This run uses the ASAP7 PDK with modified .lib files. The gates' delay, capacitance and power values were changed, so the results differ from those of the original ASAP7. The other PDK files (.lef, .gds, wire RC) are unchanged.

**src/rtl/life_pkg.sv**
```systemverilog
// rtl/life_pkg.sv - shared types and defaults for the life_engine generation stepper
package life_pkg;

    typedef enum logic [1:0] {
        ST_IDLE    = 2'd0,
        ST_COMPUTE = 2'd1,
        ST_COMMIT  = 2'd2
    } life_state_e;

    localparam int DEF_ROWS  = 8;
    localparam int DEF_COLS  = 8;
    localparam int DEF_GEN_W = 16;
    localparam int NCNT_W    = 4;

endpackage

```
**src/rtl/life_cell_rule.sv**
```systemverilog
// rtl/life_cell_rule.sv - combinational next-state rule for one cell from its 8 neighbours
module life_cell_rule
    import life_pkg::*;
(
    input  logic       center_i,
    input  logic [7:0] nbr_i,
    output logic       next_o
);

    logic [NCNT_W-1:0] cnt;

    always_comb begin
        cnt = '0;
        for (int i = 0; i < 8; i++) begin
            cnt = cnt + {{(NCNT_W-1){1'b0}}, nbr_i[i]};
        end
    end

    assign next_o = (cnt == NCNT_W'(3)) || (center_i && (cnt == NCNT_W'(2)));

endmodule

```
**src/rtl/life_engine.sv**
```systemverilog
// rtl/life_engine.sv - row-serial Game of Life engine with shadow grid and atomic commit
// Optional LIFE_WRAP_EN selects a toroidal neighbourhood instead of dead borders.
module life_engine
    import life_pkg::*;
#(
    parameter int ROWS  = DEF_ROWS,
    parameter int COLS  = DEF_COLS,
    parameter int GEN_W = DEF_GEN_W
) (
    input  logic                    clk,
    input  logic                    reset,
    input  logic                    load_valid,
    input  logic [$clog2(ROWS)-1:0] load_row,
    input  logic [COLS-1:0]         load_data,
    input  logic                    step,
    input  logic [$clog2(ROWS)-1:0] rd_row,
    output logic [COLS-1:0]         rd_data,
    output logic                    busy,
    output logic                    done,
    output logic                    stable,
    output logic [GEN_W-1:0]        gen_count
);

    localparam int RW = $clog2(ROWS);

    life_state_e                state_q;
    logic [RW-1:0]              row_q;
    logic [ROWS-1:0][COLS-1:0]  grid_q;
    logic [ROWS-1:0][COLS-1:0]  shadow_q;
    logic                       busy_q;
    logic                       done_q;
    logic                       stable_q;
    logic [GEN_W-1:0]           gen_q;

    logic [COLS-1:0]            row_up, row_mid, row_dn;
    logic [COLS+1:0]            up_ext, mid_ext, dn_ext;
    logic [COLS-1:0]            next_row_d;

    // Neighbour rows come only from the committed grid; bit 0 of each *_ext is column -1.
    always_comb begin
        row_mid = grid_q[row_q];
`ifdef LIFE_WRAP_EN
        row_up  = grid_q[(row_q == '0) ? RW'(ROWS-1) : row_q - 1'b1];
        row_dn  = grid_q[(row_q == RW'(ROWS-1)) ? '0 : row_q + 1'b1];
        up_ext  = {row_up[0],  row_up,  row_up[COLS-1]};
        mid_ext = {row_mid[0], row_mid, row_mid[COLS-1]};
        dn_ext  = {row_dn[0],  row_dn,  row_dn[COLS-1]};
`else
        row_up  = (row_q == '0) ? '0 : grid_q[row_q - 1'b1];
        row_dn  = (row_q == RW'(ROWS-1)) ? '0 : grid_q[row_q + 1'b1];
        up_ext  = {1'b0, row_up,  1'b0};
        mid_ext = {1'b0, row_mid, 1'b0};
        dn_ext  = {1'b0, row_dn,  1'b0};
`endif
    end

    for (genvar c = 0; c < COLS; c++) begin : g_cell
        life_cell_rule u_rule (
            .center_i (mid_ext[c+1]),
            .nbr_i    ({up_ext[c+2], up_ext[c+1], up_ext[c],
                        mid_ext[c+2], mid_ext[c],
                        dn_ext[c+2], dn_ext[c+1], dn_ext[c]}),
            .next_o   (next_row_d[c])
        );
    end

    always_ff @(posedge clk or posedge reset) begin
        if (reset) begin
            state_q  <= ST_IDLE;
            row_q    <= '0;
            grid_q   <= '0;
            shadow_q <= '0;
            busy_q   <= 1'b0;
            done_q   <= 1'b0;
            stable_q <= 1'b0;
            gen_q    <= '0;
        end else begin
            done_q <= 1'b0;
            case (state_q)
                ST_IDLE: begin
                    if (load_valid && (32'(load_row) < ROWS)) begin
                        grid_q[load_row] <= load_data;
                    end
                    if (step) begin
                        state_q <= ST_COMPUTE;
                        row_q   <= '0;
                        busy_q  <= 1'b1;
                    end
                end
                ST_COMPUTE: begin
                    shadow_q[row_q] <= next_row_d;
                    if (row_q == RW'(ROWS-1)) begin
                        state_q <= ST_COMMIT;
                    end else begin
                        row_q <= row_q + 1'b1;
                    end
                end
                ST_COMMIT: begin
                    grid_q   <= shadow_q;
                    stable_q <= (shadow_q == grid_q);
                    done_q   <= 1'b1;
                    gen_q    <= gen_q + 1'b1;
                    busy_q   <= 1'b0;
                    state_q  <= ST_IDLE;
                end
                default: begin
                    state_q <= ST_IDLE;
                    busy_q  <= 1'b0;
                end
            endcase
        end
    end

    assign rd_data   = (32'(rd_row) < ROWS) ? grid_q[rd_row] : '0;
    assign busy      = busy_q;
    assign done      = done_q;
    assign stable    = stable_q;
    assign gen_count = gen_q;

endmodule

```
**config.mk**
```make
export PLATFORM = asap7
export DESIGN_NAME = life_engine
export DESIGN_NICKNAME = d
export VERILOG_FILES = /design/src/rtl/life_pkg.sv /design/src/rtl/life_cell_rule.sv /design/src/rtl/life_engine.sv
export SDC_FILE = /design/constraint.sdc
export NUM_CORES = 1
export LEC_CHECK = 0
export BUFFER_PORTS_ARGS = -buffer_cell BUFx4_ASAP7_75t_R
export CORE_MARGIN = 2
export CORE_UTILIZATION = 50
export CORNER = TC
export CTS_CLUSTER_SIZE = 20
export DETAILED_ROUTE_END_ITERATION = 8
export GPL_ROUTABILITY_DRIVEN = 0
export GPL_TIMING_DRIVEN = 0
export MAX_ROUTING_LAYER = M5
export PLACE_DENSITY = 0.77
export SYNTH_ARGS = -nofsm -noshare
export SYNTH_HDL_FRONTEND = slang
export SYNTH_SLANG_ARGS = --single-unit
export TC_NLDM_LIB_FILES = /design/modified/asap7sc7p5t_AO_RVT_TT_nldm_211120.lib /design/modified/asap7sc7p5t_INVBUF_RVT_TT_nldm_220122.lib /design/modified/asap7sc7p5t_OA_RVT_TT_nldm_211120.lib /design/modified/asap7sc7p5t_SIMPLE_RVT_TT_nldm_211120.lib /design/modified/asap7sc7p5t_SEQ_RVT_TT_nldm_220123.lib
```
**constraint.sdc**
```tcl
# times in ps, capacitances in fF
create_clock -name clk -period 699 [get_ports clk]
set_clock_uncertainty 20 [all_clocks]
set_input_delay 34.95 -clock clk [delete_from_list [all_inputs] [get_ports clk]]
set_output_delay 34.95 -clock clk [all_outputs]
set_load 10 [all_outputs]
```
**asap7_excerpts/config.mk**
```make
# Some lines of asap7/config.mk
# A value set with ?= is a default, which the design's own settings replace.
export DONT_USE_CELLS          = *x1p*_ASAP7* *xp*_ASAP7*
export DONT_USE_CELLS          += SDF* ICG*
export MIN_ROUTING_LAYER       ?= M2
export MIN_CLK_ROUTING_LAYER   ?= M4
export MAX_ROUTING_LAYER       ?= M7
```
**asap7_excerpts/tech.lef**
```lef
# Some lines of asap7/lef/asap7_tech_1x_201209.lef
LAYER M1
  TYPE ROUTING ;
  DIRECTION VERTICAL ;
  PITCH 0.036 ;
  WIDTH 0.018 ;
END M1
LAYER M2
  TYPE ROUTING ;
  DIRECTION HORIZONTAL ;
  WIDTH 0.018 ;
  PITCH 0.045 0.036 ;
END M2
LAYER M3
  TYPE ROUTING ;
  DIRECTION VERTICAL ;
  PITCH 0.036 ;
  WIDTH 0.018 ;
END M3
LAYER M4
  TYPE ROUTING ;
  DIRECTION HORIZONTAL ;
  PITCH 0.048 ;
  WIDTH 0.024 ;
END M4
LAYER M5
  TYPE ROUTING ;
  DIRECTION VERTICAL ;
  PITCH 0.048 ;
  WIDTH 0.024 ;
END M5
LAYER M6
  TYPE ROUTING ;
  DIRECTION HORIZONTAL ;
  PITCH 0.064 ;
  WIDTH 0.032 ;
END M6
LAYER M7
  TYPE ROUTING ;
  DIRECTION VERTICAL ;
  PITCH 0.064 ;
  WIDTH 0.032 ;
  TYPE ROUTING ;
  DIRECTION VERTICAL ;
END M7
# Some lines of asap7/lef/asap7sc7p5t_28_R_1x_220121a.lef
SITE asap7sc7p5t
  CLASS CORE ;
  SIZE 0.054 BY 0.270 ;
END asap7sc7p5t
```
**asap7_excerpts/setRC.tcl**
```tcl
# Some lines of asap7/setRC.tcl
# kohm/um and fF/um, for estimates until the routed wires are extracted.
set_layer_rc -layer M2 -resistance 4.62311E-02 -capacitance 1.84542E-01
set_layer_rc -layer M3 -resistance 3.63251E-02 -capacitance 1.53955E-01
set_layer_rc -layer M4 -resistance 2.03083E-02 -capacitance 1.89434E-01
set_layer_rc -layer M5 -resistance 1.93005E-02 -capacitance 1.71593E-01
set_layer_rc -layer M6 -resistance 1.18619E-02 -capacitance 1.76146E-01
set_layer_rc -layer M7 -resistance 1.25311E-02 -capacitance 1.47030E-01
set_wire_rc -signal -resistance 3.23151E-02 -capacitance 1.73323E-01
set_wire_rc -clock -resistance 5.13971E-02 -capacitance 1.44549E-01
```
**asap7_excerpts/modified/cells.lib**
```liberty
/* Modified .lib (not the original ASAP7 values) */
/* An excerpt, not the whole library; the values are the modified ones that the flow read. Cells:
   for some kinds of gate, the type with the most instances after synthesis of the first run. It
   also covers part of the worst setup path after layout of the first run. Some of that path's arcs
   have their delay table, with only the index points near the path's slews and loads. Of an arc's
   conditions, only those that set its delay on the path are kept. Further tables are examples, with
   their first few index points only. Units and nominal conditions, the same in each file, are given
   once. Everything else is left out. */
/* /design/modified/asap7sc7p5t_AO_RVT_TT_nldm_211120.lib (modified) */
library (asap7sc7p5t_AO_RVT_TT_nldm_211120) {
  delay_model : table_lookup;
  capacitive_load_unit (1,ff);
  leakage_power_unit : "1pW";
  time_unit : "1ps";
  voltage_unit : "1V";
  nom_voltage : 0.7;
  lu_table_template (delay_template_7x7_x1) {
    variable_1 : input_net_transition;
    variable_2 : total_output_net_capacitance;
  }
  power_lut_template (power_template_7x7_x1) {
    variable_1 : input_transition_time;
    variable_2 : total_output_net_capacitance;
  }
  cell (AO21x1_ASAP7_75t_R) {
    area : 0.08748;
    leakage_power () {
      value : 254.799;
    }
    pin (Y) {
      direction : output;
      function : "(A1 * A2) + (B)";
      timing () {
        related_pin : "B";
        timing_sense : positive_unate;
        timing_type : combinational;
        when : "(!A1 * A2)";
        cell_fall (delay_template_7x7_x1) {
          index_1 ("10, 20");
          index_2 ("0.72, 1.44");
          values ( \
            "18.9702, 21.5945", \
            "21.171, 23.7778" \
          );
        }
      }
      internal_power () {
        related_pin : "B";
        when : "(!A1 * !A2)";
        rise_power (power_template_7x7_x1) {
          index_1 ("5, 10");
          index_2 ("0.72, 1.44");
          values ( \
            "0.101072, 0.105126", \
            "0.096912, 0.100737" \
          );
        }
      }
    }
    pin (A1) {
      direction : input;
      capacitance : 0.467061;
    }
    pin (A2) {
      direction : input;
      capacitance : 0.478817;
    }
    pin (B) {
      direction : input;
      capacitance : 0.479419;
    }
  }
}
/* /design/modified/asap7sc7p5t_INVBUF_RVT_TT_nldm_220122.lib (modified) */
library (asap7sc7p5t_INVBUF_RVT_TT_nldm_211120) {
  lu_table_template (delay_template_7x7_x1) {
    variable_1 : input_net_transition;
    variable_2 : total_output_net_capacitance;
  }
  cell (BUFx2_ASAP7_75t_R) {
    area : 0.0729;
    leakage_power () {
      value : 129.605;
    }
    pin (Y) {
      direction : output;
      function : "A";
      timing () {
        related_pin : "A";
        timing_sense : positive_unate;
        timing_type : combinational;
        cell_rise (delay_template_7x7_x1) {
          index_1 ("10, 20, 40, 80");
          index_2 ("5.76, 11.52");
          values ( \
            "21.2857, 29.9163", \
            "23.6513, 32.2799", \
            "27.8422, 36.5077", \
            "33.4612, 42.1733" \
          );
        }
      }
    }
    pin (A) {
      direction : input;
      capacitance : 0.512908;
    }
  }
  cell (INVx1_ASAP7_75t_R) {
    area : 0.04374;
    leakage_power () {
      value : 70.5991;
    }
    pin (Y) {
      direction : output;
      function : "!A";
      timing () {
        related_pin : "A";
        timing_sense : negative_unate;
        timing_type : combinational;
        cell_fall (delay_template_7x7_x1) {
          index_1 ("10, 20, 40, 80");
          index_2 ("1.44, 2.88");
          values ( \
            "9.44843, 13.7982", \
            "12.4381, 17.1136", \
            "16.575, 22.8624", \
            "22.0576, 30.8728" \
          );
        }
      }
    }
    pin (A) {
      direction : input;
      capacitance : 0.582732;
    }
  }
}
/* /design/modified/asap7sc7p5t_OA_RVT_TT_nldm_211120.lib (modified) */
library (asap7sc7p5t_OA_RVT_TT_nldm_211120) {
  lu_table_template (delay_template_7x7_x1) {
    variable_1 : input_net_transition;
    variable_2 : total_output_net_capacitance;
  }
  power_lut_template (power_template_7x7_x1) {
    variable_1 : input_transition_time;
    variable_2 : total_output_net_capacitance;
  }
  cell (OA211x2_ASAP7_75t_R) {
    area : 0.11664;
    leakage_power () {
      value : 313.723;
    }
    pin (Y) {
      direction : output;
      function : "(A1 * B * C) + (A2 * B * C)";
      timing () {
        related_pin : "B";
        timing_sense : positive_unate;
        timing_type : combinational;
        when : "(A1 * A2 * C)";
        cell_fall (delay_template_7x7_x1) {
          index_1 ("5, 10");
          index_2 ("1.44, 2.88, 5.76");
          values ( \
            "31.2301, 34.7982, 40.5192", \
            "32.7835, 36.3815, 42.0688" \
          );
        }
      }
      internal_power () {
        related_pin : "C";
        when : "(!A1 * A2 * B)";
        rise_power (power_template_7x7_x1) {
          index_1 ("5, 10");
          index_2 ("1.44, 2.88");
          values ( \
            "0.224415, 0.231786", \
            "0.222064, 0.229602" \
          );
        }
      }
    }
    pin (A1) {
      direction : input;
      capacitance : 0.536901;
    }
    pin (A2) {
      direction : input;
      capacitance : 0.568599;
    }
    pin (B) {
      direction : input;
      capacitance : 0.433193;
    }
    pin (C) {
      direction : input;
      capacitance : 0.444899;
    }
  }
}
/* /design/modified/asap7sc7p5t_SIMPLE_RVT_TT_nldm_211120.lib (modified) */
library (asap7sc7p5t_SIMPLE_RVT_TT_nldm_211120) {
  lu_table_template (delay_template_7x7_x1) {
    variable_1 : input_net_transition;
    variable_2 : total_output_net_capacitance;
  }
  cell (AND2x2_ASAP7_75t_R) {
    area : 0.08748;
    leakage_power () {
      value : 203.709;
    }
    pin (Y) {
      direction : output;
      function : "(A * B)";
    }
    pin (A) {
      direction : input;
      capacitance : 0.439827;
    }
    pin (B) {
      direction : input;
      capacitance : 0.478953;
    }
  }
  cell (AND3x1_ASAP7_75t_R) {
    area : 0.08748;
    pin (Y) {
      direction : output;
      function : "(A * B * C)";
      timing () {
        related_pin : "B";
        timing_sense : positive_unate;
        timing_type : combinational;
        cell_fall (delay_template_7x7_x1) {
          index_1 ("10, 20");
          index_2 ("2.88, 5.76, 11.52");
          values ( \
            "18.8985, 26.3543, 41.1386", \
            "21.5935, 29.0712, 43.8641" \
          );
        }
      }
    }
    pin (A) {
      direction : input;
      capacitance : 0.536677;
    }
    pin (B) {
      direction : input;
      capacitance : 0.503244;
    }
    pin (C) {
      direction : input;
      capacitance : 0.502584;
    }
  }
  cell (FAx1_ASAP7_75t_R) {
    area : 0.20412;
    leakage_power () {
      value : 428.622;
    }
    pin (CON) {
      direction : output;
      function : "(!A * !B) + (!A * !CI) + (!B * !CI)";
      timing () {
        related_pin : "A";
        timing_sense : negative_unate;
        timing_type : combinational;
        when : "(!B * CI)";
        cell_fall (delay_template_7x7_x1) {
          index_1 ("10, 20, 40");
          index_2 ("1.44, 2.88, 5.76");
          values ( \
            "20.194, 28.4681, 44.9132", \
            "22.6968, 31.0144, 47.4661", \
            "27.2248, 35.8358, 52.3077" \
          );
        }
      }
    }
    pin (SN) {
      direction : output;
      function : "(A * B * !CI) + (A * !B * CI) + (!A * B * CI) + (!A * !B * !CI)";
    }
    pin (A) {
      direction : input;
      capacitance : 1.93658;
    }
    pin (B) {
      direction : input;
      capacitance : 2.11651;
    }
    pin (CI) {
      direction : input;
      capacitance : 1.58413;
    }
  }
  cell (NAND2x1_ASAP7_75t_R) {
    area : 0.08748;
    leakage_power () {
      value : 144.152;
    }
    pin (Y) {
      direction : output;
      function : "(!A) + (!B)";
      timing () {
        related_pin : "B";
        timing_sense : negative_unate;
        timing_type : combinational;
        cell_fall (delay_template_7x7_x1) {
          index_1 ("20, 40");
          index_2 ("0.72, 1.44");
          values ( \
            "6.94674, 8.91398", \
            "8.77452, 11.4915" \
          );
        }
      }
    }
    pin (A) {
      direction : input;
      capacitance : 1.109;
    }
    pin (B) {
      direction : input;
      capacitance : 1.10917;
    }
  }
  cell (NOR2x1_ASAP7_75t_R) {
    area : 0.08748;
    leakage_power () {
      value : 116.529;
    }
    pin (Y) {
      direction : output;
      function : "(!A * !B)";
      timing () {
        related_pin : "A";
        timing_sense : negative_unate;
        timing_type : combinational;
        cell_rise (delay_template_7x7_x1) {
          index_1 ("5, 10, 20");
          index_2 ("0.72, 1.44, 2.88");
          values ( \
            "8.9263, 11.6247, 16.9406", \
            "10.3724, 13.0921, 18.4357", \
            "12.6685, 15.6948, 21.067" \
          );
        }
      }
    }
    pin (A) {
      direction : input;
      capacitance : 0.991346;
    }
    pin (B) {
      direction : input;
      capacitance : 1.00701;
    }
  }
  cell (OR3x1_ASAP7_75t_R) {
    area : 0.08748;
    leakage_power () {
      value : 127.435;
    }
    pin (Y) {
      direction : output;
      function : "(A) + (B) + (C)";
    }
    pin (A) {
      direction : input;
      capacitance : 0.597424;
    }
    pin (B) {
      direction : input;
      capacitance : 0.558593;
    }
    pin (C) {
      direction : input;
      capacitance : 0.558881;
    }
  }
  cell (OR5x1_ASAP7_75t_R) {
    area : 0.11664;
    pin (Y) {
      direction : output;
      function : "(A) + (B) + (C) + (D) + (E)";
      timing () {
        related_pin : "A";
        timing_sense : positive_unate;
        timing_type : combinational;
        cell_fall (delay_template_7x7_x1) {
          index_1 ("20, 40, 80");
          index_2 ("0.72, 1.44");
          values ( \
            "40.8562, 45.5357", \
            "46.4164, 50.9208", \
            "55.7, 60.4818" \
          );
        }
      }
    }
    pin (A) {
      direction : input;
      capacitance : 0.521828;
    }
    pin (B) {
      direction : input;
      capacitance : 0.474364;
    }
    pin (C) {
      direction : input;
      capacitance : 0.472686;
    }
    pin (D) {
      direction : input;
      capacitance : 0.473322;
    }
    pin (E) {
      direction : input;
      capacitance : 0.511003;
    }
  }
  cell (TIEHIx1_ASAP7_75t_R) {
    area : 0.04374;
    leakage_power () {
      value : 0.920675;
    }
    pin (H) {
      direction : output;
      function : "1";
    }
  }
  cell (XNOR2x2_ASAP7_75t_R) {
    area : 0.16038;
    pin (Y) {
      direction : output;
      function : "(A * B) + (!A * !B)";
      timing () {
        related_pin : "A";
        timing_sense : negative_unate;
        timing_type : combinational;
        when : "!B";
        cell_rise (delay_template_7x7_x1) {
          index_1 ("20, 40, 80");
          index_2 ("1.44, 2.88");
          values ( \
            "26.5759, 29.2536", \
            "29.8933, 32.5788", \
            "34.5248, 37.201" \
          );
        }
      }
    }
    pin (A) {
      direction : input;
      capacitance : 0.87539;
    }
    pin (B) {
      direction : input;
      capacitance : 0.846313;
    }
  }
  cell (XOR2x2_ASAP7_75t_R) {
    area : 0.16038;
    leakage_power () {
      value : 488.162;
    }
    pin (Y) {
      direction : output;
      function : "(A * !B) + (!A * B)";
    }
    pin (A) {
      direction : input;
      capacitance : 0.828753;
    }
    pin (B) {
      direction : input;
      capacitance : 0.874828;
    }
  }
}
/* /design/modified/asap7sc7p5t_SEQ_RVT_TT_nldm_220123.lib (modified) */
library (asap7sc7p5t_SEQ_RVT_TT_nldm_220123) {
  lu_table_template (delay_template_7x7) {
    variable_1 : input_net_transition;
    variable_2 : total_output_net_capacitance;
  }
  power_lut_template (passive_power_template_7x1) {
    variable_1 : input_transition_time;
  }
  cell (DFFASRHQNx1_ASAP7_75t_R) {
    area : 0.37908;
    leakage_power () {
      value : 461.688;
    }
    pin (QN) {
      direction : output;
      function : "IQN";
      timing () {
        related_pin : "CLK";
        timing_sense : non_unate;
        timing_type : rising_edge;
        cell_rise (delay_template_7x7) {
          index_1 ("10, 20, 40");
          index_2 ("0.72, 1.44");
          values ( \
            "41.3483, 45.3926", \
            "43.9656, 48.0233", \
            "48.3173, 52.3626" \
          );
        }
      }
    }
    pin (CLK) {
      direction : input;
      capacitance : 0.569366;
      internal_power () {
        when : "(!D * !RESETN * !SETN * !QN)";
        rise_power (passive_power_template_7x1) {
          index_1 ("5, 10");
          values ( \
            "0.291045, 0.287878" \
          );
        }
      }
    }
    pin (D) {
      direction : input;
      capacitance : 0.690865;
    }
    pin (RESETN) {
      direction : input;
      capacitance : 0.909942;
    }
    pin (SETN) {
      direction : input;
      capacitance : 1.32772;
    }
    ff (IQN,IQNN) {
      clear : "!SETN";
      clocked_on : "CLK";
      next_state : "!D";
      preset : "!RESETN";
    }
  }
}
```
# results with the modified .lib
======== Cells and area after synthesis of the first run, for the excerpt's cell types ========
instances and area
  library cell      count  area (um2)
  DFFASRHQNx1       152    57.620
  INVx1             142    6.211
  AO21x1            118    10.323
  BUFx2             109    7.946
  NAND2x1           106    9.273
  OA211x2           91     10.614
  NOR2x1            60     5.249
  AND2x2            58     5.074
  XOR2x2            43     6.896
  AND3x1            37     3.237
  OR3x1             30     2.624
  XNOR2x2           23     3.689
  FAx1              19     3.878
  OR5x1             7      0.816
  TIEHIx1           1      0.044
  other types (30)  300    41.407
  all cells         1,296  174.902

======== Slew, load and delay along the final worst setup path of the first run ========
Extracted parasitics: loads include the wires, and delays are computed at the effective capacitance, not at the whole load.
start of the path
  kind .................................... reg2reg
  launch clock arrival .................... 65.0 ps
arcs
  library cell  arc        transitions   input wire delay (ps)  input transition (ps)  fanout  load (fF)  arc delay (ps)
  DFFASRHQNx1   CLK -> QN  rise -> rise  0.0                    15.5                   1       1.18       45.3
  BUFx6f        A -> Y     rise -> rise  0.1                    18.3                   7       6.35       16.3
  BUFx3         A -> Y     rise -> rise  0.5                    10.7                   10      10.40      21.3
  BUFx3         A -> Y     rise -> rise  3.4                    29.8                   10      7.76       23.3
  BUFx2         A -> Y     rise -> rise  2.2                    22.7                   10      8.72       27.9
  BUFx2         A -> Y     rise -> rise  0.6                    33.5                   10      9.63       29.7
  NAND2x1       B -> Y     rise -> fall  4.1                    40.0                   1       0.51       8.0
  OA211x2       B -> Y     fall -> fall  0.0                    8.9                    1       0.65       30.5
  OR3x1         B -> Y     fall -> fall  0.0                    11.3                   1       0.74       29.8
  AND3x1        B -> Y     fall -> fall  0.1                    12.8                   3       7.10       29.7
  FAx1          A -> SN    fall -> fall  1.4                    43.2                   3       2.34       77.4
  XNOR2x2       A -> Y     fall -> rise  0.3                    72.4                   1       1.98       34.6
  FAx1          A -> CON   rise -> fall  0.1                    13.0                   3       2.43       26.6
  FAx1          CON -> SN  fall -> rise  0.0                    53.3                   1       0.62       22.9
  INVx1         A -> Y     rise -> fall  0.0                    36.2                   1       1.99       18.0
  FAx1          A -> CON   fall -> rise  0.1                    20.8                   2       1.73       31.8
  INVx1         A -> Y     rise -> fall  0.1                    50.2                   2       1.48       18.1
  OR5x1         A -> Y     fall -> fall  0.2                    20.3                   1       0.73       41.0
  AO21x1        B -> Y     fall -> fall  0.1                    17.4                   1       1.11       22.0
  AOI22x1       A2 -> Y    fall -> rise  0.1                    10.9                   8       7.05       31.4
  AO21x1        A2 -> Y    rise -> rise  3.2                    63.8                   1       0.80       24.8
end of the path
  arrival time ............................ 692.2 ps
  data required time ...................... 724.8 ps
  path slack .............................. 32.5 ps

# results with the modified .lib
==> results by group, run 1 <==
Detailed routing
  • Routed wire length: roughly 5200 um
  • M3 Wirelength: roughly 2500 um
  • Max Used Layer: M5
  • DRT M2 WL: around 1600 um
  • DRT Pass-1 Iters: 4
  • Drt initial violations: 468
  • Routed wl M4: 905 um
  • Vias per cell: 8.535
  • Residual DRC: 0
  • WL/cell: 3.094 um
  • DR vias: 14320
  • Routed Antenna Nets: 0

Synth
  • YS warnings: 1
  • Register bit count reported by yosys: around 150
  • Synth async-reset ratio: 1.000
  • Seq/Total Area, Yosys: 0.3294
  • Synth area leader: DFFASRHQNx1
  • Mapped cell area: approximately 170 um^2
  • Cells after Synth: ~1300
  • Syn avg cell area: 0.1350 um^2
  • Top cells by count, synth: DFFASRHQNx1 (152), INVx1 (142), AO21x1 (118), BUFx2 (109), NAND2x1 (106)
  • Most area-consuming cells after synthesis: DFFASRHQNx1 (33%), OA211x2 (6.1%), AO21x1 (5.9%)
  • Yosys top cell area share: 0.3294
  • Netlist cell types: 45
  • Top_reg_cell synth: DFFASRHQNx1
  • Most numerous cell in the Yosys netlist: DFFASRHQNx1

Clock network
  • Clock sink count: 152
  • CTS Hold Buffers Added: 26
  • Clock root cell: BUFx4
  • CTS tree: built
  • Cts repair resizes: 0
  • Skew-Pair Late Insertion Delay: 66 ps
  • Max Root-Sink Buffers: 2
  • Clock transition at path regs: around 15 ps
  • Total CTS buffers: 17
  • H-Tree Depth: 4
  • Post-CTS Setup Inserts: 0

Setup path
  • Largest stage delay, worst path: 77 ps
  • Setup crit end kind: flop
  • Top delay family on crit path: adder cells
  • Critical path arrival: 692 ps
  • FF-to-FF Start: row_q[0]$_DFFE_PP0P_
  • WP data required: 725 ps
  • Critical Path Source Type: flop
  • Most used cell, CP: FAx1
  • CP max stage cell: FAx1
  • Reg-to-reg endpoint: shadow_q[59]$_DFFE_PP0P_
  • R2R setup slack: 33 ps
  • Crit path max fanout: 10
  • Kind of critical path: flop to flop
  • Worst Path Buf+Inv: 7
  • R2R cell count: 19
  • CP Cell Sequence: BUFx6f -> BUFx3 -> BUFx3 -> BUFx2 -> BUFx2 -> NAND2x1 -> OA211x2 -> OR3x1 -> AND3x1 -> FAx1 -> XNOR2x2 -> FAx1 -> INVx1 -> FAx1 -> INVx1 -> OR5x1 -> AO21x1 -> AOI22x1 -> AO21x1

Floorplan
  • Core Region: 342.0 um^2
  • Die height: approximately 23 um
  • Number of I/O pins: 45
  • Die W: roughly 23 um
  • Die area: 515.4 um^2
  • Starting Density: 0.5113
  • Row cnt: 68

Job
  • Max Cap Viol: 0

Min path
  • Hold worst-path end: grid_q[42]$_DFFE_PP0P_
  • Min-delay src: load_data[2]
  • Worst min path class: primary input to flop
  • Hold path cells: 5

Status
  • Status: finished, final reports clean

Timing
  • RSZ-0062 raised after global routing: no
  • Final Setup Violations: 0
  • Relative max-transition margin: 0.5173
  • Fin crit share: 0.9535
  • Setup TNS: 0 ps
  • Max-slew violations: 0
  • Worst slew pin tran: approximately 150 ps
  • FMAX: 1.500 GHz
  • Final Hold Viols: 0
  • Period minus WS final: roughly 670 ps

Finish
  • Multi-input gate area: 101.2 um^2
  • NumNets Final: 1566
  • Antenna cells: 0
  • Layout cell share with drive strength beyond 1: 0.3508
  • P&R area growth vs syn: 14.44%
  • Reg area: 57.62 um^2
  • Fillers: between 1500 and 2000

Global routing
  • Total gr overflow: 0
  • Vias in the first global route: around 12000
  • Global Route Usage Sum: 0.1553
  • First-pass GRT wire length: 7493 um
  • Largest net degree at the start of global routing: 47

Place
  • DP Wirelength: 4070 um
  • IO Port Bufs: 32
==> tightest hold or removal path, cell delays in order <==
cell     delay [ps]
BUFx2            11
BUFx2            17
NAND2x1           8
OA211x2          20
AOI21x1           7
==> layer usage <==
layer | vias up | global-route usage
M7 | - | -
M6 | 0 | -
M5 | 0 | 0.02550
M4 | 142 | 0.04023
M3 | 1535 | 0.2456
M2 | 7842 | 0.2685
M1 | 4802 | -
==> kinds of logic after synthesis <==
logic type | count (synthesis) | share of synthesized area
AOI/OAI and AO/OA | 451 | 0.3214
xor gates and xnor gates | 67 | 0.06152
adders and majority gates | 21 | 0.02367
buffers and inverters | 268 | 0.09145
DFF | 152 | 0.3294
other | 1 | 0.0002501
and+or+nand+nor | 336 | 0.1722
==> placed cells by master (no fill, tap or decap), drive strengths merged, types with 19 or more instances in the layout <==
cell | synthesis | layout
BUF | 122 | 212
DFFASRHQN | 152 | 152
TIEHI | 1 | 152
INV | 146 | 149
AO21 | 118 | 118
NAND2 | 106 | 106
OA211 | 91 | 91
NOR2 | 60 | 60
AND2 | 58 | 58
XOR2 | 43 | 43
OAI22 | 41 | 41
AND3 | 37 | 37
AOI21 | 37 | 37
OA21 | 36 | 36
OR3 | 30 | 30
AO31 | 25 | 25
XNOR2 | 24 | 24
OR4 | 19 | 19
OAI21 | 19 | 19
AO221 | 19 | 19
FA | 19 | 19
==> through the flow <==
stage          cells  cell area [um^2]  hold slack (ps)  utilization  setup slack, ps
3_3_place_gp    1615             188.7            24.36       0.5518            27.03
2_1_floorplan   1447             181.5            22.99            -            117.2
6_report        1678             200.2            3.562       0.5852            32.52
3_5_place_dp    1618             190.1            24.73       0.5558            50.06
5_1_grt         1678             200.2            1.898       0.5852            17.65
4_1_cts         1676             200.0           0.9607       0.5847            43.08
==> flip-flops by register name, indices dropped and copies added (netlist names) <==
| name | cells |
|---|---|
| row_q | 3 |
| grid_q | 64 |
| gen_count | 16 |
| done | 1 |
| stable | 1 |
| shadow_q | 64 |
| state_q | 2 |
| busy | 1 |
==> layout make-up <==
type                    instances  share of cell area
plain buffers                 122             0.04757
clock buffers                  27             0.03577
clock inverters                 5            0.004298
inverters                     146             0.03256
multi-input cells             875              0.5058
flip-flops and latches        152              0.2879
well taps                     136             0.01981
tie cells                     152             0.03322
repair buffers                 63             0.03307
==> worst max-delay path by stage <==
stage | start | end | slack, ps | cells after the start
after global routing | row_q[0]$_DFFE_PP0P_ | shadow_q[59]$_DFFE_PP0P_ | 18 | 19
after global placement | reset | grid_q[7]$_DFFE_PP0P_ | 27 | 2
after CTS | row_q[0]$_DFFE_PP0P_ | shadow_q[59]$_DFFE_PP0P_ | 43 | 19
final | row_q[0]$_DFFE_PP0P_ | shadow_q[59]$_DFFE_PP0P_ | 33 | 19
after detailed placement | row_q[0]$_DFFE_PP0P_ | shadow_q[59]$_DFFE_PP0P_ | 50 | 19
after floorplan | row_q[0]$_DFFE_PP0P_ | shadow_q[59]$_DFFE_PP0P_ | 117 | 19
Power of run 1 is left out: the tool's default activity adds up to more than one toggle a clock period on the data nets, which glitch-free logic cannot reach.
==> run 2: changes to the inputs <==
--- a/config.mk
+++ b/config.mk
@@ -6,6 +6,7 @@
 export NUM_CORES = 1
 export LEC_CHECK = 0
 export BUFFER_PORTS_ARGS = -buffer_cell BUFx4_ASAP7_75t_R
+export CORE_ASPECT_RATIO = 1.25
 export CORE_MARGIN = 2
 export CORE_UTILIZATION = 50
 export CORNER = TC
# results with the modified .lib
==> run 2 against run 1 <==
- maximum frequency up 0.86%
- via count down 0.68%
- utilization down 0.31 points
- first-iteration DRC count down 1.9%
- worst hold slack worse by 0.18 ps
- non-clock buffer count up 1
- die area up 0.18%
- global-route usage down 0.20 points
- cell count up 1.0%
- setup slack better by 5.6 ps
- sequential share of layout area up 0.22 points
==> results by group, run 2 (synthesis results as in run 1) <==
Status
  • Status: finished, final reports clean

Detailed routing
  • Vias per cell: 8.392 (-1.7%)
  • Residual DRC: 0 (unchanged)
  • DR vias: 14220 (-0.68%)
  • DRT Pass-1 Iters: 4 (unchanged)
  • Routed Antenna Nets: 0 (unchanged)
  • Routed wire length: 5152 um (-0.75%)
  • Drt initial violations: 459 (-1.9%)
  • WL/cell: 3.040 um (-1.7%)

Finish
  • Most frequent cells in the layout: DFFASRHQNx1 (152), TIEHIx1 (152), INVx1 (143)
  • Final Non-Filler Cells: 1695 (+1.0%)
  • Antenna cells: 0 (unchanged)
  • Multi-input gate area: 101.2 um^2 (unchanged)
  • Fillers: 1732 (+3.1%)
  • NumNets Final: 1567 (+0.064%)
  • Final instance area: 198.6 um^2 (-0.76%)
  • P&R area growth vs syn: 13.57%
  • Reg area: 57.62 um^2 (unchanged)
  • Layout cell share with drive strength beyond 1: 0.3506 (about the same)

Place
  • Placed cell count: 1634 (+0.99%)
  • Worst slack, placed: 50.00 ps (-0.06600 ps)
  • Placed Area: 190.6 um^2 (+0.25%)
  • IO Port Bufs: 32 (unchanged)
  • DP Wirelength: 4088 um (+0.43%)

Setup path
  • Critical Path Source Type: flop
  • Crit path max fanout: 10 (unchanged)
  • Critical path arrival: 689 ps (-3 ps)
  • WP data required: 727 ps (+3 ps)
  • Setup crit end kind: flop
  • Crit. Startpoint: row_q[0]$_DFFE_PP0P_
  • Kind of critical path: flop to flop
  • FF-to-FF Start: row_q[0]$_DFFE_PP0P_

Clock network
  • Total CTS buffers: 17 (unchanged)
  • CTS Hold Buffers Added: 26 (unchanged)
  • Clock sink count: 152 (unchanged)
  • H-Tree Depth: 4 (unchanged)
  • Clock transition at path regs: 14 ps (-2 ps)
  • Max Root-Sink Buffers: 2 (unchanged)
  • CTS tree: built
  • Clock root cell: BUFx4
  • Cts repair resizes: 0 (unchanged)
  • Post-CTS Setup Inserts: 0 (unchanged)
  • Skew-Pair Late Insertion Delay: 65 ps (about the same)

Min path
  • Worst min path class: primary input to flop
  • Min-delay src: load_data[3]

Timing
  • Final Hold Viols: 0 (unchanged)
  • Relative max-transition margin: 0.5249 (+0.007528)
  • Setup ws final: 38.17 ps (+5.648 ps)
  • Final Setup Violations: 0 (unchanged)
  • Setup TNS: 0 ps (unchanged)
  • Worst slew pin tran: 152.0 ps (-2.409 ps)
  • RSZ-0062 raised after global routing: no
  • Period minus WS final: 660.8 ps (-5.648 ps)
  • Fin crit share: 0.9454 (-0.008080)
  • FMAX: 1.513 GHz (+0.86%)
  • Max-slew violations: 0 (unchanged)

Global routing
  • First-pass GRT wire length: 7470 um (-0.31%)
  • Largest net degree at the start of global routing: 53 (+13%)
  • Total gr overflow: 0 (unchanged)
  • Global Route Usage Sum: 0.1533 (-0.001960)
  • Vias in the first global route: 12340 (+1.4%)

Floorplan
  • Number of I/O pins: 45 (unchanged)
  • Row cnt: 76 (+12%)
  • Core Region: 341.3 um^2 (-0.22%)
  • Starting Density: 0.5125 (+0.001136)
  • Die area: 516.3 um^2 (+0.18%)
  • Die W: 20.73 um (-8.7%)
  • Die height: 24.91 um (+9.7%)

Job
  • Max Cap Viol: 0 (unchanged)
run 2: final cells by class:
type / instances / share of cell area
clock buffers: 21 / 0.02430
tie cells: 152 / 0.03347
inverters: 146 / 0.03281
flip-flops and latches: 152 / 0.2901
plain buffers: 122 / 0.04793
well taps: 152 / 0.02231
multi-input cells: 875 / 0.5097
repair buffers: 64 / 0.03369
clock inverters: 11 / 0.005725
run 2: final timing paths:
check	cells after the start	to	slack [ps]
max in group asynchronous	7	shadow_q[15]$_DFFE_PP0P_	538
setup reg to reg	19	shadow_q[59]$_DFFE_PP0P_	38
hold / removal	5	grid_q[43]$_DFFE_PP0P_	3
hold reg to reg	1	grid_q[62]$_DFFE_PP0P_	20
min in group asynchronous	5	gen_count[9]$_DFFE_PP0P_	6
setup / recovery	19	shadow_q[59]$_DFFE_PP0P_	38
run 2: critical path: stages, from the launching register on:
cell	delay, ps
DFFASRHQNx1	45
BUFx6f	16
BUFx3	22
BUFx3	23
BUFx2	28
BUFx2	29
NAND2x1	8
OA211x2	31
OR3x1	30
AND3x1	29
FAx1	77
XNOR2x2	35
FAx1	49
INVx1	19
FAx1	33
INVx1	17
OR5x1	42
AO21x1	22
AOI22x1	32
AO21x1	25
run 2: routing by layer:
layer	up-vias	routed length [um]	track usage
M1	4805	-	-
M2	7840	1494	0.2434
M3	1403	2747	0.2691
M4	176	689	0.01996
M5	0	220	0.03415
M6	0	0	-
M7	-	0	-
run 2: metrics by stage:
| stage | util | hold WS (ps) |
|---|---|---|
| floorplan | - | 22.99 |
| detailed placement | 0.5584 | 25.92 |
| global route | 0.5820 | 1.803 |
| finish | 0.5820 | 3.381 |
| global placement | 0.5544 | 24.76 |
| CTS | 0.5814 | 0.1127 |
Power of run 2 is left out for the same reason.
==> run 3: changes to the inputs <==
--- a/config.mk
+++ b/config.mk
@@ -7,13 +7,14 @@
 export LEC_CHECK = 0
 export BUFFER_PORTS_ARGS = -buffer_cell BUFx4_ASAP7_75t_R
 export CORE_ASPECT_RATIO = 1.25
-export CORE_MARGIN = 2
+export CORE_MARGIN = 1
 export CORE_UTILIZATION = 50
 export CORNER = TC
 export CTS_CLUSTER_SIZE = 20
 export DETAILED_ROUTE_END_ITERATION = 8
 export GPL_ROUTABILITY_DRIVEN = 0
 export GPL_TIMING_DRIVEN = 0
+export HOLD_SLACK_MARGIN = 6.0
 export MAX_ROUTING_LAYER = M5
 export PLACE_DENSITY = 0.77
 export SYNTH_ARGS = -nofsm -noshare
# results with the modified .lib
==> run 3 against run 2 <==
- sequential share of layout area shrank 0.081 points
- sequential cell count is the same
- utilization shrank 0.78 points
- setup slack gained 2.5 ps
- first-iteration DRC count grew 21%
- critical path type unchanged
- count of clock-buffer cells in the layout grew 4
- cell count is essentially flat
- critical path depth is the same
- cell area grew 0.28%
==> results by group, run 3 (synthesis results as in run 1) <==
Detailed routing
  • Routed wire length: 5117 um (-0.68%)
  • Drt initial violations: 555 (+21%)
  • DRT Pass-1 Iters: 5 (+1)
  • Residual DRC: 0 (unchanged)
  • DR vias: 14030 (-1.4%)
  • Vias per cell: 8.272 (-1.4%)
  • WL/cell: 3.017 um (-0.74%)
  • Routed Antenna Nets: 0 (unchanged)

Min path
  • Hold worst-path end: row_q[1]$_DFFE_PP0P_
  • Hold path cells: 5 (unchanged)
  • Min-delay src: step
  • Worst min path class: primary input to flop

Timing
  • Fin crit share: 0.9419 (-0.003507)
  • FMAX: 1.519 GHz (+0.37%)
  • Final Hold Viols: 0 (unchanged)
  • RSZ-0062 raised after global routing: no
  • Worst slew pin tran: 149.1 ps (-2.906 ps)
  • Max-slew violations: 0 (unchanged)
  • Relative max-transition margin: 0.5339 (+0.009081)
  • Setup TNS: 0 ps (unchanged)
  • Final Setup Violations: 0 (unchanged)
  • Period minus WS final: 658.4 ps (-2.452 ps)

Clock network
  • Clock root cell: BUFx4
  • Max Root-Sink Buffers: 2 (unchanged)
  • Cts repair resizes: 0 (unchanged)
  • Clock sink count: 152 (unchanged)
  • Total CTS buffers: 17 (unchanged)
  • Skew-Pair Late Insertion Delay: 64 ps (about the same)
  • H-Tree Depth: 4 (unchanged)
  • CTS tree: built
  • Clock transition at path regs: 12 ps (-2 ps)

Setup path
  • Worst Path Buf+Inv: 7 (unchanged)
  • R2R cell count: 19 (unchanged)
  • Reg-to-reg endpoint: shadow_q[59]$_DFFE_PP0P_
  • Crit path max fanout: 10 (unchanged)
  • Top delay family on crit path: buffers and inverters
  • Kind of critical path: flop to flop
  • FF-to-FF Start: row_q[0]$_DFFE_PP0P_
  • Crit. Startpoint: row_q[0]$_DFFE_PP0P_
  • Critical Path Source Type: flop
  • WP data required: 725 ps (-2 ps)
  • Most used cell, CP: FAx1
  • Critical path arrival: 685 ps (-5 ps)
  • CP max stage cell: FAx1
  • Setup crit end kind: flop
  • Largest stage delay, worst path: 74 ps (-3 ps)
  • R2R setup slack: 41 ps (+2 ps)
  • CP Cell Sequence: BUFx6f -> BUFx3 -> BUFx3 -> BUFx2 -> BUFx2 -> NAND2x1 -> OA211x2 -> OR3x1 -> AND3x1 -> FAx1 -> XNOR2x2 -> FAx1 -> INVx1 -> FAx1 -> INVx1 -> OR5x1 -> AO21x1 -> AOI22x1 -> AO21x1

Job
  • Max Cap Viol: 0 (unchanged)

Finish
  • Layout cell share with drive strength beyond 1: 0.3508 (about the same)
  • Fillers: 1753 (+1.2%)
  • Antenna cells: 0 (unchanged)
  • NumNets Final: 1569 (+0.13%)
  • Most frequent cells in the layout: DFFASRHQNx1 (152), TIEHIx1 (152), INVx1 (142)
  • P&R area growth vs syn: 13.89%

Place
  • DP Wirelength: 4049 um (-0.95%)
  • IO Port Bufs: 32 (unchanged)

Floorplan
  • Core Region: 346.9 um^2 (+1.6%)
  • Row cnt: 77 (+1.3%)
  • Die area: 429.1 um^2 (-17%)
  • Die height: 22.91 um (-8.0%)
  • Starting Density: 0.5042 (-0.008292)
  • Die W: 18.73 um (-9.6%)
  • Number of I/O pins: 45 (unchanged)

Global routing
  • Vias in the first global route: 12320 (-0.21%)
  • Total gr overflow: 0 (unchanged)
  • First-pass GRT wire length: 7445 um (-0.33%)
  • Largest net degree at the start of global routing: 53 (unchanged)
  • Global Route Usage Sum: 0.1873 (+0.03398)

Status
  • Status: finished, final reports clean
==> run 3: cell count changes in the layout (fill, tap and decap cells not counted) <==
cell / before / now
BUFx2: 138 / 140
BUFx24: 6 / 8
BUFx6f: 5 / 7
CKINVDCx5p33: 1 / 0
INVx1: 143 / 142
INVx3: 3 / 1
INVx5: 5 / 2
==> run 3: layout make-up <==
| class | count | area [um^2] | share of cell area |
|---|---|---|---|
| clock inverter | 4 | 0.3208 | 0.001610 |
| timing repair buffer | 66 | 6.838 | 0.03433 |
| sequential | 152 | 57.62 | 0.2893 |
| buffer | 122 | 9.521 | 0.04780 |
| clock buffer | 25 | 5.992 | 0.03008 |
| tie | 152 | 6.648 | 0.03338 |
| tap | 154 | 4.491 | 0.02254 |
| inverter | 146 | 6.517 | 0.03272 |
| multi-input combinational | 875 | 101.2 | 0.5083 |
==> run 3: worst reg2reg max path: stages (launching register included) <==
cell and delay, ps:
DFFASRHQNx1 45, BUFx6f 17, BUFx3 22, BUFx3 25, BUFx2 30, BUFx2 30
NAND2x1 13, OA211x2 31, OR3x1 30, AND3x1 29, FAx1 75, XNOR2x2 34
FAx1 47, INVx1 19, FAx1 33, INVx1 18, OR5x1 41, AO21x1 22
AOI22x1 32, AO21x1 28
==> run 3: how the worst max path moves through the flow <==
stage                               end  slack, ps  cells past startpoint
2_1_floorplan  shadow_q[59]$_DFFE_PP0P_        117                     19
3_3_place_gp    shadow_q[5]$_DFFE_PP0P_         19                      2
3_5_place_dp   shadow_q[59]$_DFFE_PP0P_         52                     19
4_1_cts        shadow_q[59]$_DFFE_PP0P_         48                     19
5_1_grt        shadow_q[59]$_DFFE_PP0P_         20                     19
6_report       shadow_q[59]$_DFFE_PP0P_         41                     19
==> run 3: repair_timing <==
action	CTS	global route
hold buffers	31	0
endpoints found under the hold margin	122	0
setup endpoints to repair	0	0
setup buffers	0	0
==> run 3: routing by layer <==
layer,GRT usage,routed length (um),up-vias
M7,-,0,-
M6,-,0,0
M5,0.03713,166,0
M4,0.02843,703,140
M3,0.3263,2785,1298
M2,0.3018,1462,7786
M1,-,-,4805
==> run 3: stage by stage <==
step,setup slack [ps],util,area [um^2],hold WS [ps],cells
2_1_floorplan,117.2,-,181.5,22.99,1447
3_5_place_dp,51.96,0.5495,190.6,24.81,1636
5_1_grt,20.21,0.5742,199.2,9.422,1696
4_1_cts,47.51,0.5742,199.2,10.88,1696
6_report,40.62,0.5742,199.2,12.95,1696
3_3_place_gp,18.63,0.5456,189.3,23.27,1633
Power of run 3 is left out for the same reason.
